### config.mk
export PLATFORM = ihp-sg13g2
export DESIGN_NAME = spi_controller_flat
export DESIGN_NICKNAME = d
export VERILOG_FILES = /design/src/rtl/spi_controller_if.sv /design/src/rtl/spi_controller.sv /design/src/flat_wrapper.sv
export SDC_FILE = /design/constraint.sdc
export NUM_CORES = 1
export LEC_CHECK = 0
export ABC_AREA = 1
export BUFFER_PORTS_ARGS = -buffer_cell sg13g2_buf_4
export CAP_MARGIN = 20
export CORE_UTILIZATION = 40
export DETAILED_ROUTE_END_ITERATION = 6
export SLEW_MARGIN = 20
export SYNTH_ARGS = -nofsm -noshare
export SYNTH_HDL_FRONTEND = slang
export SYNTH_SLANG_ARGS = --single-unit
export TNS_END_PERCENT = 1
### constraint.sdc
create_clock -name clk -period 1.2 [get_ports clk]
set_input_delay 0.06 -clock clk [delete_from_list [all_inputs] [get_ports clk]]
set_output_delay 0.06 -clock clk [all_outputs]
set_load 0.005 [all_outputs]
### src/rtl/spi_controller_if.sv
// Request handshake, status and SPI pin bundle for spi_controller.
// The controller takes the slave modport; the requester takes the master modport.
interface spi_controller_if;
  logic       req_valid;
  logic       req_ready;
  logic       req_rw;
  logic [6:0] req_addr;
  logic [7:0] req_data;
  logic       busy;
  logic       done;
  logic       SCLK;
  logic       COPI;
  logic       nCS;

  modport master (
    output req_valid, req_rw, req_addr, req_data,
    input  req_ready, busy, done, SCLK, COPI, nCS
  );

  modport slave (
    input  req_valid, req_rw, req_addr, req_data,
    output req_ready, busy, done, SCLK, COPI, nCS
  );
endinterface

### src/rtl/spi_controller.sv
// Write-only SPI mode-0 initiator: one 16-bit frame {rw, addr, data} per accepted request.
// IDLE: ready | SETUP: nCS low before first SCLK | SHIFT: 16 bits | HOLD: nCS low after last SCLK | GAP: nCS high minimum
module spi_controller #(
  parameter int CLK_DIV   = 4,
  parameter int LSB_FIRST = 1,
  parameter int CS_SETUP  = 2,
  parameter int CS_HOLD   = 2,
  parameter int CS_IDLE   = 4
) (
  input  logic              clk,
  input  logic              rst_n,
  spi_controller_if.slave   bus
);

  localparam int MAXP_A = (CLK_DIV > CS_SETUP) ? CLK_DIV : CS_SETUP;
  localparam int MAXP_B = (CS_HOLD > CS_IDLE) ? CS_HOLD : CS_IDLE;
  localparam int MAXP   = (MAXP_A > MAXP_B) ? MAXP_A : MAXP_B;
  localparam int CW     = (MAXP > 1) ? $clog2(MAXP) : 1;

  localparam logic [CW-1:0] HALF_LD  = CW'(CLK_DIV - 1);
  localparam logic [CW-1:0] SETUP_LD = CW'(CS_SETUP - 1);
  localparam logic [CW-1:0] HOLD_LD  = CW'(CS_HOLD - 1);
  localparam logic [CW-1:0] IDLE_LD  = CW'(CS_IDLE - 1);

  typedef enum logic [2:0] {IDLE, SETUP, SHIFT, HOLD, GAP} state_t;

  state_t        r_state;
  logic [CW-1:0] r_cnt;
  logic [3:0]    r_bit;
  logic [15:0]   r_shift;
  logic          r_sclk;
  logic          r_copi;
  logic          r_ncs;
  logic          r_done;
  logic          r_busy;
  logic          r_ready;
  logic [15:0]   w_frame;

  // Frame bit i is the i-th bit on the wire.
  always_comb begin
    w_frame    = '0;
    w_frame[0] = bus.req_rw;
    for (int i = 0; i < 7; i++)
      w_frame[1+i] = (LSB_FIRST != 0) ? bus.req_addr[i] : bus.req_addr[6-i];
    for (int i = 0; i < 8; i++)
      w_frame[8+i] = (LSB_FIRST != 0) ? bus.req_data[i] : bus.req_data[7-i];
  end

  always_ff @(posedge clk) begin
    if (!rst_n) begin
      r_state <= IDLE;
      r_cnt   <= '0;
      r_bit   <= '0;
      r_shift <= '0;
      r_sclk  <= 1'b0;
      r_copi  <= 1'b0;
      r_ncs   <= 1'b1;
      r_done  <= 1'b0;
      r_busy  <= 1'b0;
      r_ready <= 1'b0;
    end else begin
      r_done <= 1'b0;
      case (r_state)
        IDLE: begin
          r_ready <= 1'b1;
          if (bus.req_valid && r_ready) begin
            r_state <= SETUP;
            r_ready <= 1'b0;
            r_busy  <= 1'b1;
            r_ncs   <= 1'b0;
            r_shift <= w_frame;
            r_copi  <= w_frame[0];
            r_cnt   <= SETUP_LD;
          end
        end
        SETUP: begin
          if (r_cnt == '0) begin
            r_state <= SHIFT;
            r_cnt   <= HALF_LD;
            r_bit   <= '0;
          end else begin
            r_cnt <= r_cnt - 1'b1;
          end
        end
        SHIFT: begin
          if (r_cnt != '0) begin
            r_cnt <= r_cnt - 1'b1;
          end else if (!r_sclk) begin
            r_sclk <= 1'b1;
            r_cnt  <= HALF_LD;
          end else begin
            // Falling edge: the next bit goes out in the same cycle SCLK drops.
            r_sclk <= 1'b0;
            if (r_bit == 4'd15) begin
              r_state <= HOLD;
              r_copi  <= 1'b0;
              r_cnt   <= HOLD_LD;
            end else begin
              r_bit   <= r_bit + 1'b1;
              r_shift <= {1'b0, r_shift[15:1]};
              r_copi  <= r_shift[1];
              r_cnt   <= HALF_LD;
            end
          end
        end
        HOLD: begin
          if (r_cnt == '0) begin
            r_state <= GAP;
            r_ncs   <= 1'b1;
            r_done  <= 1'b1;
            r_cnt   <= IDLE_LD;
          end else begin
            r_cnt <= r_cnt - 1'b1;
          end
        end
        GAP: begin
          if (r_cnt == '0) begin
            r_state <= IDLE;
            r_busy  <= 1'b0;
            r_ready <= 1'b1;
          end else begin
            r_cnt <= r_cnt - 1'b1;
          end
        end
        default: r_state <= IDLE;
      endcase
    end
  end

  assign bus.req_ready = r_ready;
  assign bus.busy      = r_busy;
  assign bus.done      = r_done;
  assign bus.SCLK      = r_sclk;
  assign bus.COPI      = r_copi;
  assign bus.nCS       = r_ncs;

endmodule

### src/flat_wrapper.sv
// flat-port wrapper written by rule: the top's interface ports become plain ports
module spi_controller_flat 
#(
  parameter int CLK_DIV   = 4,
  parameter int LSB_FIRST = 1,
  parameter int CS_SETUP  = 2,
  parameter int CS_HOLD   = 2,
  parameter int CS_IDLE   = 4
)
  (clk, rst_n, bus_req_valid, bus_req_rw, bus_req_addr, bus_req_data, bus_req_ready, bus_busy, bus_done, bus_SCLK, bus_COPI, bus_nCS);
  spi_controller_if bus_i ();
  input  logic clk;
  input  logic rst_n;
  input wire logic [$bits(bus_i.req_valid)-1:0] bus_req_valid;
  input wire logic [$bits(bus_i.req_rw)-1:0] bus_req_rw;
  input wire logic [$bits(bus_i.req_addr)-1:0] bus_req_addr;
  input wire logic [$bits(bus_i.req_data)-1:0] bus_req_data;
  output wire logic [$bits(bus_i.req_ready)-1:0] bus_req_ready;
  output wire logic [$bits(bus_i.busy)-1:0] bus_busy;
  output wire logic [$bits(bus_i.done)-1:0] bus_done;
  output wire logic [$bits(bus_i.SCLK)-1:0] bus_SCLK;
  output wire logic [$bits(bus_i.COPI)-1:0] bus_COPI;
  output wire logic [$bits(bus_i.nCS)-1:0] bus_nCS;
  assign bus_i.req_valid = bus_req_valid;
  assign bus_i.req_rw = bus_req_rw;
  assign bus_i.req_addr = bus_req_addr;
  assign bus_i.req_data = bus_req_data;
  assign bus_req_ready = bus_i.req_ready;
  assign bus_busy = bus_i.busy;
  assign bus_done = bus_i.done;
  assign bus_SCLK = bus_i.SCLK;
  assign bus_COPI = bus_i.COPI;
  assign bus_nCS = bus_i.nCS;
  spi_controller #(.CLK_DIV(CLK_DIV), .LSB_FIRST(LSB_FIRST), .CS_SETUP(CS_SETUP), .CS_HOLD(CS_HOLD), .CS_IDLE(CS_IDLE)) u_core (.clk(clk), .rst_n(rst_n), .bus(bus_i));
endmodule
==> out/qor.csv, run 1 <==
stage,metric,value,unit
global_routing,vias in the first global route,1706,
timing,max-fanout violation count,0,
detailed_routing,vias,1549,
floorplan,chip width,125,um
hold_path,min-delay worst type,in2reg,
clocking,H-tree levels,3,
logic_synthesis,Synth area leader,dfrbpq_1,
clocking,"Clk Latency, worst-skew pair",0.23,ns
final_layout,final instance area,0.00402,sq mm
critical_path,CP max FO,8,
timing,fmax,905,MHz
logic_synthesis,synthesized area,0.00323,sq mm
critical_path,worst path arrival time,1.21,ns
detailed_routing,initial drt markers,56,
clocking,"Reg clk slew, reported paths",0.04,ns
power,Overall Power,4.30,mW
critical_path,worst path required time,1.30,ns
outcome,status,finished clean,
critical_path,Crit path depth,10,
global_routing,pin count of the biggest net entering global routing,9,
timing,Fin. Hold Viols,0,
power,sequential fraction of design power,0.456,
run,max capacitance violation total,0,
critical_path,Setup crit end kind,register,
floorplan,n_taps,0,
critical_path,Setup CP Type,reg2reg,
floorplan,Starting Density,0.416,
timing,Worst-Margin Slew,0.294,ns
power,Internal Dissipation,2.89,mW
clocking,CTS Buf Count,9,
placement,DP HPWL,4410,um
global_routing,total global routing overflow,0,
timing,RSZ-0062 raised after global routing,true,
critical_path,CP Buf/Inv Count,2,
logic_synthesis,synthesized area per cell,13.2,sq um
critical_path,cells along the critical path,nor2_2 > nand2_2 > nor2_1 > nor2_2 > nand3_1 > buf_4 > buf_2 > nand2_1 > nand2_1 > nor2_1,
power,Sw Share,0.327,
final_layout,Synth-to-Final Area Change,24.6,%
power,Pwr Density,1070,mW/mm^2
power,clock network fraction of total power,0.122,
clocking,CTS Root Cell,buf_4,
timing,hold_ws,0.0152,ns
placement,placed inst area,0.00383,sq mm
floorplan,total I/O pin count,25,
placement,GP Congestion,0.479,
critical_path,Worst path slowest cell,dfrbpq_1,
final_layout,# diodes,0,
logic_synthesis,simple-gate share of the synthesized area,0.368,
timing,Max transition margin,0.883,
logic_synthesis,Seq cells post-synth,30,
logic_synthesis,mux cell area share after synthesis,0,
detailed_routing,Initial DRT Pass Iterations,4,
power,P_leak,245,nW
critical_path,reg2reg start,u_core.r_state[2],
critical_path,CP max stage delay,0.21,ns
power,maximum vdd drop,19900,uV
critical_path,Register-to-Register Path Depth,10,
clocking,Clock Path Buffers,2,
logic_synthesis,top cell type's share of synthesized area,0.455,
power,switching pwr,1.41,mW
detailed_routing,Routed WL,5470,um
final_layout,Final Net Count,343,
clocking,CTS Sinks,30,
critical_path,crit path launch type,register,
logic_synthesis,"Seq/Total Area, Yosys",0.455,
critical_path,"CP delay by family, top",simple AND/OR/NAND/NOR gates,
floorplan,core area,0.00776,sq mm
final_layout,share of post-route cells with drive strength above 1,0.176,
floorplan,chip height,125,um
timing,worst setup margin,0.0945,ns
logic_synthesis,Synth cell types,20,
critical_path,worst setup path start,u_core.r_state[2],
timing,crit share post-route,0.921,
clocking,hold buffers post-CTS,0,
logic_synthesis,Synth Warn #,1,
logic_synthesis,compound-cell area share of the yosys netlist,0.0916,
clocking,CTS tree,done,
timing,Final min period,1.11,ns
logic_synthesis,main combinational cell family by area after synthesis,simple AND/OR/NAND/NOR gates,
detailed_routing,DRT antenna net count,0,
hold_path,worst hold path depth,3,
floorplan,die area,0.0156,sq mm
global_routing,gr usage total,0.0536,
timing,setup_tns,0,ns
floorplan,Rows,23,
placement,DP Worst Slack,0.0270,ns
logic_synthesis,Synth Instances,245,
global_routing,initial antenna violation count,0,
placement,Port Buffer Count,24,
logic_synthesis,Synth area leaders,"dfrbpq_1 (46%), nand2_1 (11%), nor2_1 (9.2%)",
timing,worst clock skew,0.00800,ns
global_routing,first-pass GRT wire length,9210,um
hold_path,Hold Crit Start,rst_n,
timing,setup violators final,0,
power,part of the power in combinational logic,0.422,
final_layout,fill count,496,
detailed_routing,WL/cell,16.9,um
detailed_routing,DR vias/cell,4.78,
timing,final-report max-slew violation count,0,
detailed_routing,drt drc,0,
logic_synthesis,xor and xnor area share after synthesis,0,
[logic make-up after synthesis]
group,after synthesis
AOI/OAI and AO/OA,32
buffers and inverters,37
DFF,30
other,1
and+or+nand+nor,145
[cell type report]
| class | instances | area (sq um) | share of cell area |
|---|---|---|---|
| Sequential cell | 30 | 1470 | 0.365 |
| Clock inverter | 2 | 10.9 | 0.00271 |
| Clock buffer | 9 | 131 | 0.0325 |
| Tie cell | 30 | 218 | 0.0541 |
| Timing Repair Buffer | 48 | 543 | 0.135 |
| Multi-Input combinational cell | 177 | 1500 | 0.372 |
| Inverter | 28 | 154 | 0.0383 |
[metal layers]
layer / share of wire / wire length [um] / track usage / vias up
Metal1: - / - / - / 916
Metal2: 0.56 / 3080 / 0.139 / 623
Metal3: 0.43 / 2340 / 0.0824 / 10
Metal4: 0.010 / 55 / 0 / 0
Metal5: 0 / 0 / 0 / -
[path summary, 6_finish.rpt]
kind / endpoint / slack (ns)
setup / recovery: u_core.r_shift[8] / 0.09
hold / removal: u_core.r_bit[1] / 0.02
setup reg to reg: u_core.r_shift[8] / 0.09
hold reg to reg: u_core.r_shift[15] / 0.30
[worst reg2reg max path: stages, from the launching register on]
cell and delay (ns):
dfrbpq_1 0.21, nor2_2 0.12, nand2_2 0.08, nor2_1 0.11
nor2_2 0.05, nand3_1 0.05, buf_4 0.11, buf_2 0.12
nand2_1 0.06, nand2_1 0.04, nor2_1 0.04
[cells in the mapped netlist]
cell type / count
nand2_1: 50
nor2_1: 41
dfrbpq_1: 30
inv_1: 27
a21oi_1: 25
nor2b_1: 15
nand3_1: 13
nand2_2: 10
nor3_1: 7
buf_1: 6
o21ai_1: 6
buf_8: 3
nand2b_1: 3
nor2_2: 3
a21oi_2: 1
and3_1: 1
inv_2: 1
nor2b_2: 1
nor3_2: 1
tiehi: 1
[metrics by stage]
stage	std cells	util
6_report	324	0.518
5_1_grt	324	0.518
4_1_cts	322	0.512
3_5_place_dp	311	0.494
3_3_place_gp	311	0.494
2_1_floorplan	274	-
[registers in the layout (all words and copies together), names as in the netlist]
signal,cells
u_core.bus.COPI,1
u_core.bus.SCLK,1
u_core.bus.busy,1
u_core.bus.done,1
u_core.bus.nCS,1
u_core.bus.req_ready,1
u_core.r_bit,4
u_core.r_cnt,2
u_core.r_shift,15
u_core.r_state,3
[cell usage in the layout, fill, tap and decap left out, types with 5 or more instances in the layout]
| master | instances |
|---|---|
| inv_1 | 29 |
| nor2_1 | 41 |
| tiehi | 30 |
| nand3_1 | 13 |
| buf_1 | 19 |
| buf_4 | 35 |
| nand2_2 | 10 |
| a21oi_1 | 25 |
| dfrbpq_1 | 30 |
| o21ai_1 | 6 |
| nor2b_1 | 15 |
| nand2_1 | 50 |
| nor3_1 | 5 |
[power by group through the flow]
stage,Clock (mW),Sequential [mW],Combinational [mW]
final,0.526,1.96,1.82
after global routing,0.586,1.98,2.09
after CTS,0.542,1.96,1.74
after detailed placement,0,1.97,1.73
after global placement,0,1.96,1.72
after floorplan,0,1.95,1.44
[repair_timing]
action / CTS / global route
setup buffers: 0 / 2
setup endpoints to repair: 0 / 16
resized for setup: 0 / 7
Power figures use the tool's default switching activity.
==> run 2: changes to the inputs <==
Settings changed: CORE_ASPECT_RATIO set to 1.4, CORE_UTILIZATION 40 to 45, PLACE_DENSITY set to 0.66.
==> run 2 against run 1 <==
Compared with the run above: final cell count increased by 2.2%; global-route usage is 0.56 points higher; die area shrank 7.5%; largest power group unchanged; highest routed layer is now Metal5; critical endpoint is now u_core.r_shift[4]; combinational power rose by 4%.
==> out/qor.csv, run 2 (synthesis results as in run 1) <==
stage,metric,value,unit,change
clocking,CTS Sinks,30,,unchanged
critical_path,Register-to-Register Path Depth,9,,was 10
timing,setup violators final,0,,unchanged
clocking,CTS Root Cell,buf_4,,unchanged
final_layout,# diodes,0,,unchanged
floorplan,die area,0.0144,sq mm,was 0.0156 sq mm
timing,Final min period,1.10,ns,was 1.11 ns
floorplan,n_taps,0,,unchanged
critical_path,CP max FO,7,,was 8
detailed_routing,drt drc,0,,unchanged
final_layout,Final Net Count,350,,was 343
final_layout,max reg flops,15,,unchanged
global_routing,total global routing overflow,0,,unchanged
floorplan,chip height,135,um,was 125 um
placement,Port Buffer Count,24,,unchanged
detailed_routing,Routed WL,5570,um,was 5470 um
global_routing,gr usage total,0.0592,,was 0.0536
final_layout,Synth-to-Final Area Change,26.1,%,was 24.6%
power,Pwr Density,1070,mW/mm^2,about the same
final_layout,share of post-route cells with drive strength above 1,0.178,,was 0.176
clocking,"Reg clk slew, reported paths",0.04,ns,about the same
clocking,H-tree levels,3,,unchanged
global_routing,first-pass GRT wire length,9050,um,was 9210 um
critical_path,"CP delay by family, top",simple AND/OR/NAND/NOR gates,,unchanged
critical_path,crit path launch type,register,,unchanged
hold_path,Hold Path Sink,u_core.r_shift[15],,was u_core.r_bit[1]
critical_path,Setup crit end kind,register,,unchanged
outcome,status,finished clean,,unchanged
detailed_routing,initial drt markers,113,,was 56
critical_path,worst reg2reg endpoint,u_core.r_shift[4],,was u_core.r_shift[8]
clocking,CTS Buf Count,9,,unchanged
critical_path,CP Buf/Inv Count,3,,was 2
timing,setup_tns,0,ns,unchanged
floorplan,Rows,26,,was 23
critical_path,reg2reg start,u_core.r_state[2],,unchanged
critical_path,cells along the critical path,buf_2 > nor3_2 > nand2_2 > nand3_1 > buf_4 > buf_1 > nand2_2 > nand2_1 > nor2_1,,was nor2_2 > nand2_2 > nor2_1 > nor2_2 > nand3_1 > buf_4 > buf_2 > nand2_1 > nand2_1 > nor2_1
timing,max-fanout violation count,0,,unchanged
hold_path,Hold Crit Start,bus_req_data[7],,was rst_n
global_routing,initial antenna violation count,0,,unchanged
detailed_routing,Metal4 WL post-DR,174,um,was 55 um
timing,Worst-Margin Slew,0.173,ns,was 0.294 ns
final_layout,biggest regs,"u_core.r_shift: 15 flops, u_core.r_bit: 4 flops, u_core.r_state: 3 flops",,unchanged
clocking,Clock Path Buffers,2,,unchanged
final_layout,fill count,414,,was 496
floorplan,total I/O pin count,25,,unchanged
global_routing,vias in the first global route,1561,,was 1706
timing,fmax,907,MHz,was 905 MHz
clocking,CTS tree,done,,unchanged
timing,final-report max-slew violation count,0,,unchanged
floorplan,core area,0.00698,sq mm,was 0.00776 sq mm
global_routing,pin count of the biggest net entering global routing,9,,unchanged
detailed_routing,vias,1623,,was 1549
floorplan,Starting Density,0.463,,was 0.416
critical_path,worst setup path start,u_core.r_state[2],,unchanged
timing,worst clock skew,0.00429,ns,was 0.00800 ns
timing,Fin. Hold Viols,0,,unchanged
timing,Max transition margin,0.931,,was 0.883
detailed_routing,wl on Metal2,3380,um,was 3080 um
final_layout,most frequent cells in the layout,"nand2_1 (50), nor2_1 (41), buf_4 (34), dfrbpq_1 (30), tiehi (30)",,"was nand2_1 (50), nor2_1 (41), buf_4 (35), dfrbpq_1 (30), tiehi (30)"
detailed_routing,DRT antenna net count,0,,unchanged
floorplan,chip width,107,um,was 125 um
final_layout,Reg with most FFs,u_core.r_shift,,unchanged
detailed_routing,Initial DRT Pass Iterations,4,,unchanged
final_layout,"commonest non-fill, non-tap cell in the layout",nand2_1,,unchanged
placement,DP HPWL,4340,um,was 4410 um
hold_path,worst hold path depth,3,,unchanged
clocking,"Clk Latency, worst-skew pair",0.22,ns,was 0.23 ns
detailed_routing,DR vias/cell,4.90,,was 4.78
critical_path,worst path arrival time,1.21,ns,about the same
power,maximum vdd drop,9630,uV,was 19900 uV
hold_path,min-delay worst type,in2reg,,unchanged
critical_path,CP max stage delay,0.19,ns,was 0.21 ns
run,max capacitance violation total,0,,unchanged
timing,hold_ws,0.0292,ns,was 0.0152 ns
critical_path,Setup CP Type,reg2reg,,unchanged
final_layout,final core utilization,0.583,,was 0.518
detailed_routing,wire length on Metal3,1980,um,was 2340 um
placement,GP Congestion,0.455,,was 0.479
detailed_routing,WL/cell,16.8,um,was 16.9 um
critical_path,worst path required time,1.31,ns,was 1.30 ns
timing,crit share post-route,0.919,,was 0.921
critical_path,reg2reg setup slack,0.1,ns,was 0.09 ns
critical_path,most used cell along the critical path,nand2_2,,
critical_path,Worst path slowest cell,dfrbpq_1,,unchanged
power,P_leak,196,nW,was 245 nW
[run 2: changes by cell type in the layout (fill, tap and decap cells not counted), sizes merged]
cell         delta
buf             +6
dlygate4sd3     +1
[run 2: repair_timing]
item,in CTS,in global routing
resized for setup,0,2
hold endpoints to repair,0,1
setup endpoints to repair,0,14
setup buffers,0,4
hold buffers,0,1
[run 2: where the power goes]
part           switching [mW]  internal [mW]
clock network           0.242          0.278
logic                    1.10          0.792
registers              0.0854           1.85
total                    1.42           2.92
[run 2: worst max-delay path by stage]
stage	slack, ns	to	cells past startpoint
2_1_floorplan	0.16	u_core.r_shift[15]	9
3_3_place_gp	0.08	u_core.r_shift[8]	8
3_5_place_dp	0.06	u_core.r_shift[11]	8
4_1_cts	0.04	u_core.r_shift[11]	8
5_1_grt	-0.002	u_core.r_shift[3]	8
6_report	0.1	u_core.r_shift[4]	9
[run 2: cell type report]
cell class	count	area, sq um	area share
multi-input combinational	177	1480	0.365
tie	30	218	0.0535
inverter	28	154	0.0379
clock inverter	2	10.9	0.00267
clock buffer	9	131	0.0321
timing repair buffer	55	604	0.148
sequential	30	1470	0.361
[run 2: stage by stage]
step / cell area [sq um] / worst slack, ns / instances / total power [mW]
6_report: 4070 / 0.0969 / 331 / 4.34
5_1_grt: 4070 / -0.00213 / 331 / 4.69
4_1_cts: 4020 / 0.0378 / 326 / 4.30
3_5_place_dp: 3870 / 0.0582 / 315 / 3.76
3_3_place_gp: 3870 / 0.0786 / 315 / 3.73
2_1_floorplan: 3440 / 0.160 / 274 / 3.39
[run 2: worst min-delay path, cell delays in order]
cell and delay (ns):
buf_4 0.06, nand3_1 0.05, a21oi_2 0.05
[run 2: routing by layer]
| metal | share of wire | GRT usage | vias up |
|---|---|---|---|
| Metal5 | 0.0057 | 0 | - |
| Metal4 | 0.031 | 0 | 2 |
| Metal3 | 0.36 | 0.0780 | 34 |
| Metal2 | 0.61 | 0.169 | 658 |
| Metal1 | - | - | 929 |
==> run 3: changes to the inputs <==
Settings changed: CELL_PAD_IN_SITES_DETAIL_PLACEMENT set to 0, CELL_PAD_IN_SITES_GLOBAL_PLACEMENT set to 1, CTS_BUF_LIST set to sg13g2_buf_8, PLACE_DENSITY 0.66 to not set, PLACE_DENSITY_LB_ADDON set to 0.1.
Clock period 1.2 ns to 1.4 ns, I/O delays scaled along.
==> run 3 against run 2 <==
Compared with the run above: via count shrank 2.5%; die area is the same; core utilization shrank 1.0 points; clock skew shrank 0.0032 ns; fmax shrank 13%; clock-buffer cell count is the same; global-route usage shrank 0.21 points; hold slack gained 0.056 ns; critical endpoint is now u_core.r_shift[10]; largest power group unchanged.
==> out/qor.csv, run 3 (synthesis results as in run 1) <==
stage,metric,value,unit,change
critical_path,CP max stage delay,0.23,ns,was 0.19 ns
critical_path,CP max FO,8,,was 7
timing,worst clock skew,0.00109,ns,was 0.00429 ns
final_layout,Reg with most FFs,u_core.r_shift,,unchanged
detailed_routing,vias,1582,,was 1623
clocking,CTS Root Cell,buf_8,,was buf_4
hold_path,Hold Crit Start,rst_n,,was bus_req_data[7]
critical_path,worst path arrival time,1.32,ns,was 1.21 ns
critical_path,worst path required time,1.45,ns,was 1.31 ns
clocking,"Clk Latency, worst-skew pair",0.16,ns,was 0.22 ns
clocking,"Reg clk slew, reported paths",0.02,ns,was 0.04 ns
floorplan,die area,0.0144,sq mm,unchanged
clocking,Post-CTS Resized,0,,unchanged
final_layout,# diodes,0,,unchanged
clocking,CTS tree,done,,unchanged
final_layout,"commonest non-fill, non-tap cell in the layout",nand2_1,,unchanged
critical_path,Setup crit end kind,register,,unchanged
power,Pwr Density,961,mW/mm^2,was 1070 mW/mm^2
detailed_routing,DRT antenna net count,0,,unchanged
clocking,CTS Buf Count,9,,unchanged
global_routing,gr usage total,0.0571,,was 0.0592
global_routing,pin count of the biggest net entering global routing,9,,unchanged
final_layout,Final Net Count,333,,was 350
detailed_routing,initial drt markers,104,,was 113
detailed_routing,Initial DRT Pass Iterations,4,,unchanged
critical_path,Worst path slowest cell,dfrbpq_1,,unchanged
timing,setup violators final,0,,unchanged
timing,Worst-Margin Slew,0.286,ns,was 0.173 ns
final_layout,most frequent cells in the layout,"nand2_1 (50), nor2_1 (41), dfrbpq_1 (30), tiehi (30), inv_1 (29)",,"was nand2_1 (50), nor2_1 (41), buf_4 (34), dfrbpq_1 (30), tiehi (30)"
hold_path,worst hold path depth,3,,unchanged
global_routing,GR Util Metal2,0.166,,was 0.169
hold_path,min-delay worst type,in2reg,,unchanged
final_layout,max reg flops,15,,unchanged
global_routing,total global routing overflow,0,,unchanged
placement,Port Buffer Count,24,,unchanged
timing,setup_tns,0,ns,unchanged
floorplan,Starting Density,0.463,,unchanged
power,P_leak,198,nW,was 196 nW
placement,DP Worst Slack,0.0929,ns,was 0.0582 ns
global_routing,busiest grt layer,Metal2,,unchanged
floorplan,core area,0.00698,sq mm,unchanged
timing,max-fanout violation count,0,,unchanged
detailed_routing,WL/cell,16.9,um,was 16.8 um
final_layout,share of post-route cells with drive strength above 1,0.162,,was 0.178
critical_path,crit path launch type,register,,unchanged
timing,RSZ-0062 raised after global routing,false,,
timing,final-report max-slew violation count,0,,unchanged
floorplan,n_taps,0,,unchanged
clocking,H-tree levels,3,,unchanged
timing,fmax,789,MHz,was 907 MHz
run,max capacitance violation total,0,,unchanged
timing,Max transition margin,0.886,,was 0.931
power,maximum vdd drop,7950,uV,was 9630 uV
global_routing,first-pass GRT wire length,8920,um,was 9050 um
global_routing,GR Util Metal4,0,,unchanged
final_layout,biggest regs,"u_core.r_shift: 15 flops, u_core.r_bit: 4 flops, u_core.r_state: 3 flops",,unchanged
timing,Final min period,1.27,ns,was 1.10 ns
critical_path,worst reg2reg endpoint,u_core.r_shift[10],,was u_core.r_shift[4]
detailed_routing,Routed WL,5300,um,was 5570 um
placement,Placed Cells,303,,was 315
floorplan,chip height,135,um,unchanged
placement,GP Congestion,0.445,,was 0.455
final_layout,Synth-to-Final Area Change,23.9,%,was 26.1%
critical_path,cells along the critical path,nor2_2 > nand2_2 > nor2_1 > nor2_2 > nand3_1 > buf_1 > nand2_1 > nand2_1 > nor2_1,,was buf_2 > nor3_2 > nand2_2 > nand3_1 > buf_4 > buf_1 > nand2_2 > nand2_1 > nor2_1
timing,Fin. Hold Viols,0,,unchanged
timing,crit share post-route,0.906,,was 0.919
critical_path,Setup CP Type,reg2reg,,unchanged
placement,DP HPWL,4210,um,was 4340 um
floorplan,Rows,26,,unchanged
timing,hold_ws,0.0856,ns,was 0.0292 ns
critical_path,reg2reg start,u_core.r_state[2],,unchanged
global_routing,Metal3 usage,0.0731,,was 0.0780
hold_path,Hold Path Sink,u_core.r_bit[3],,was u_core.r_shift[15]
outcome,status,finished clean,,unchanged
timing,worst setup margin,0.132,ns,was 0.0969 ns
global_routing,initial antenna violation count,0,,unchanged
floorplan,chip width,107,um,unchanged
final_layout,Final Non-Filler Cells,314,,was 331
detailed_routing,DR vias/cell,5.04,,was 4.90
global_routing,vias in the first global route,1567,,was 1561
clocking,Clock Path Buffers,2,,unchanged
detailed_routing,drt drc,0,,unchanged
critical_path,Register-to-Register Path Depth,9,,unchanged
floorplan,total I/O pin count,25,,unchanged
clocking,postcts setup bufs,0,,unchanged
clocking,hold buffers post-CTS,0,,unchanged
critical_path,reg2reg setup slack,0.13,ns,was 0.1 ns
clocking,CTS Sinks,30,,unchanged
-- run 3: changes by cell type in the layout (fill, tap and decap cells not counted) --
cell,previous run,this run
dlygate4sd3_1,1,0
buf_1,21,13
buf_8,0,9
buf_2,8,1
buf_4,34,24
-- run 3: cell type report --
type / count / area [sq um]
clock buffers: 9 / 212
clock inverters: 2 / 10.9
fillers: 436 / 2980
inverters: 28 / 154
multi-input cells: 177 / 1480
flip-flops and latches: 30 / 1470
tie cells: 30 / 218
repair buffers: 38 / 452
-- run 3: per-layer routing --
| layer | vias up | wire [um] | part of all wire |
|---|---|---|---|
| Metal5 | - | 15 | 0.0028 |
| Metal4 | 4 | 234 | 0.044 |
| Metal3 | 33 | 1900 | 0.36 |
| Metal2 | 649 | 3150 | 0.59 |
| Metal1 | 896 | - | - |
-- run 3: power by group --
| group | internal, mW | total [mW] | switching (mW) |
|---|---|---|---|
| registers | 1.59 | 1.68 | 0.0924 |
| logic | 0.571 | 1.45 | 0.877 |
| clock network | 0.474 | 0.716 | 0.242 |
-- run 3: worst max-delay path by stage --
stage,start,end,cells past startpoint
after detailed placement,u_core.r_state[2],u_core.r_shift[15],8
after CTS,u_core.r_state[2],u_core.r_shift[15],8
after global routing,u_core.r_state[2],u_core.r_shift[9],9
after global placement,u_core.r_state[2],u_core.r_shift[5],9
after floorplan,u_core.r_state[2],u_core.r_shift[15],9
final,u_core.r_state[2],u_core.r_shift[10],9
-- run 3: worst max-delay path: cells and delay by family, from the launching register on --
kind / cells / cell delay (ns)
and+or+nand+nor: 8 / 0.73
DFF: 1 / 0.23
buffers and inverters: 1 / 0.18
-- run 3: metrics by stage --
| stage | utilization | instance area (sq um) | total power, mW |
|---|---|---|---|
| 6_report | 0.573 | 4000 | 3.85 |
| 5_1_grt | 0.573 | 4000 | 4.15 |
| 4_1_cts | 0.573 | 4000 | 3.88 |
| 3_5_place_dp | 0.541 | 3780 | 3.14 |
| 3_3_place_gp | 0.541 | 3780 | 3.15 |
| 2_1_floorplan | - | 3440 | 2.91 |
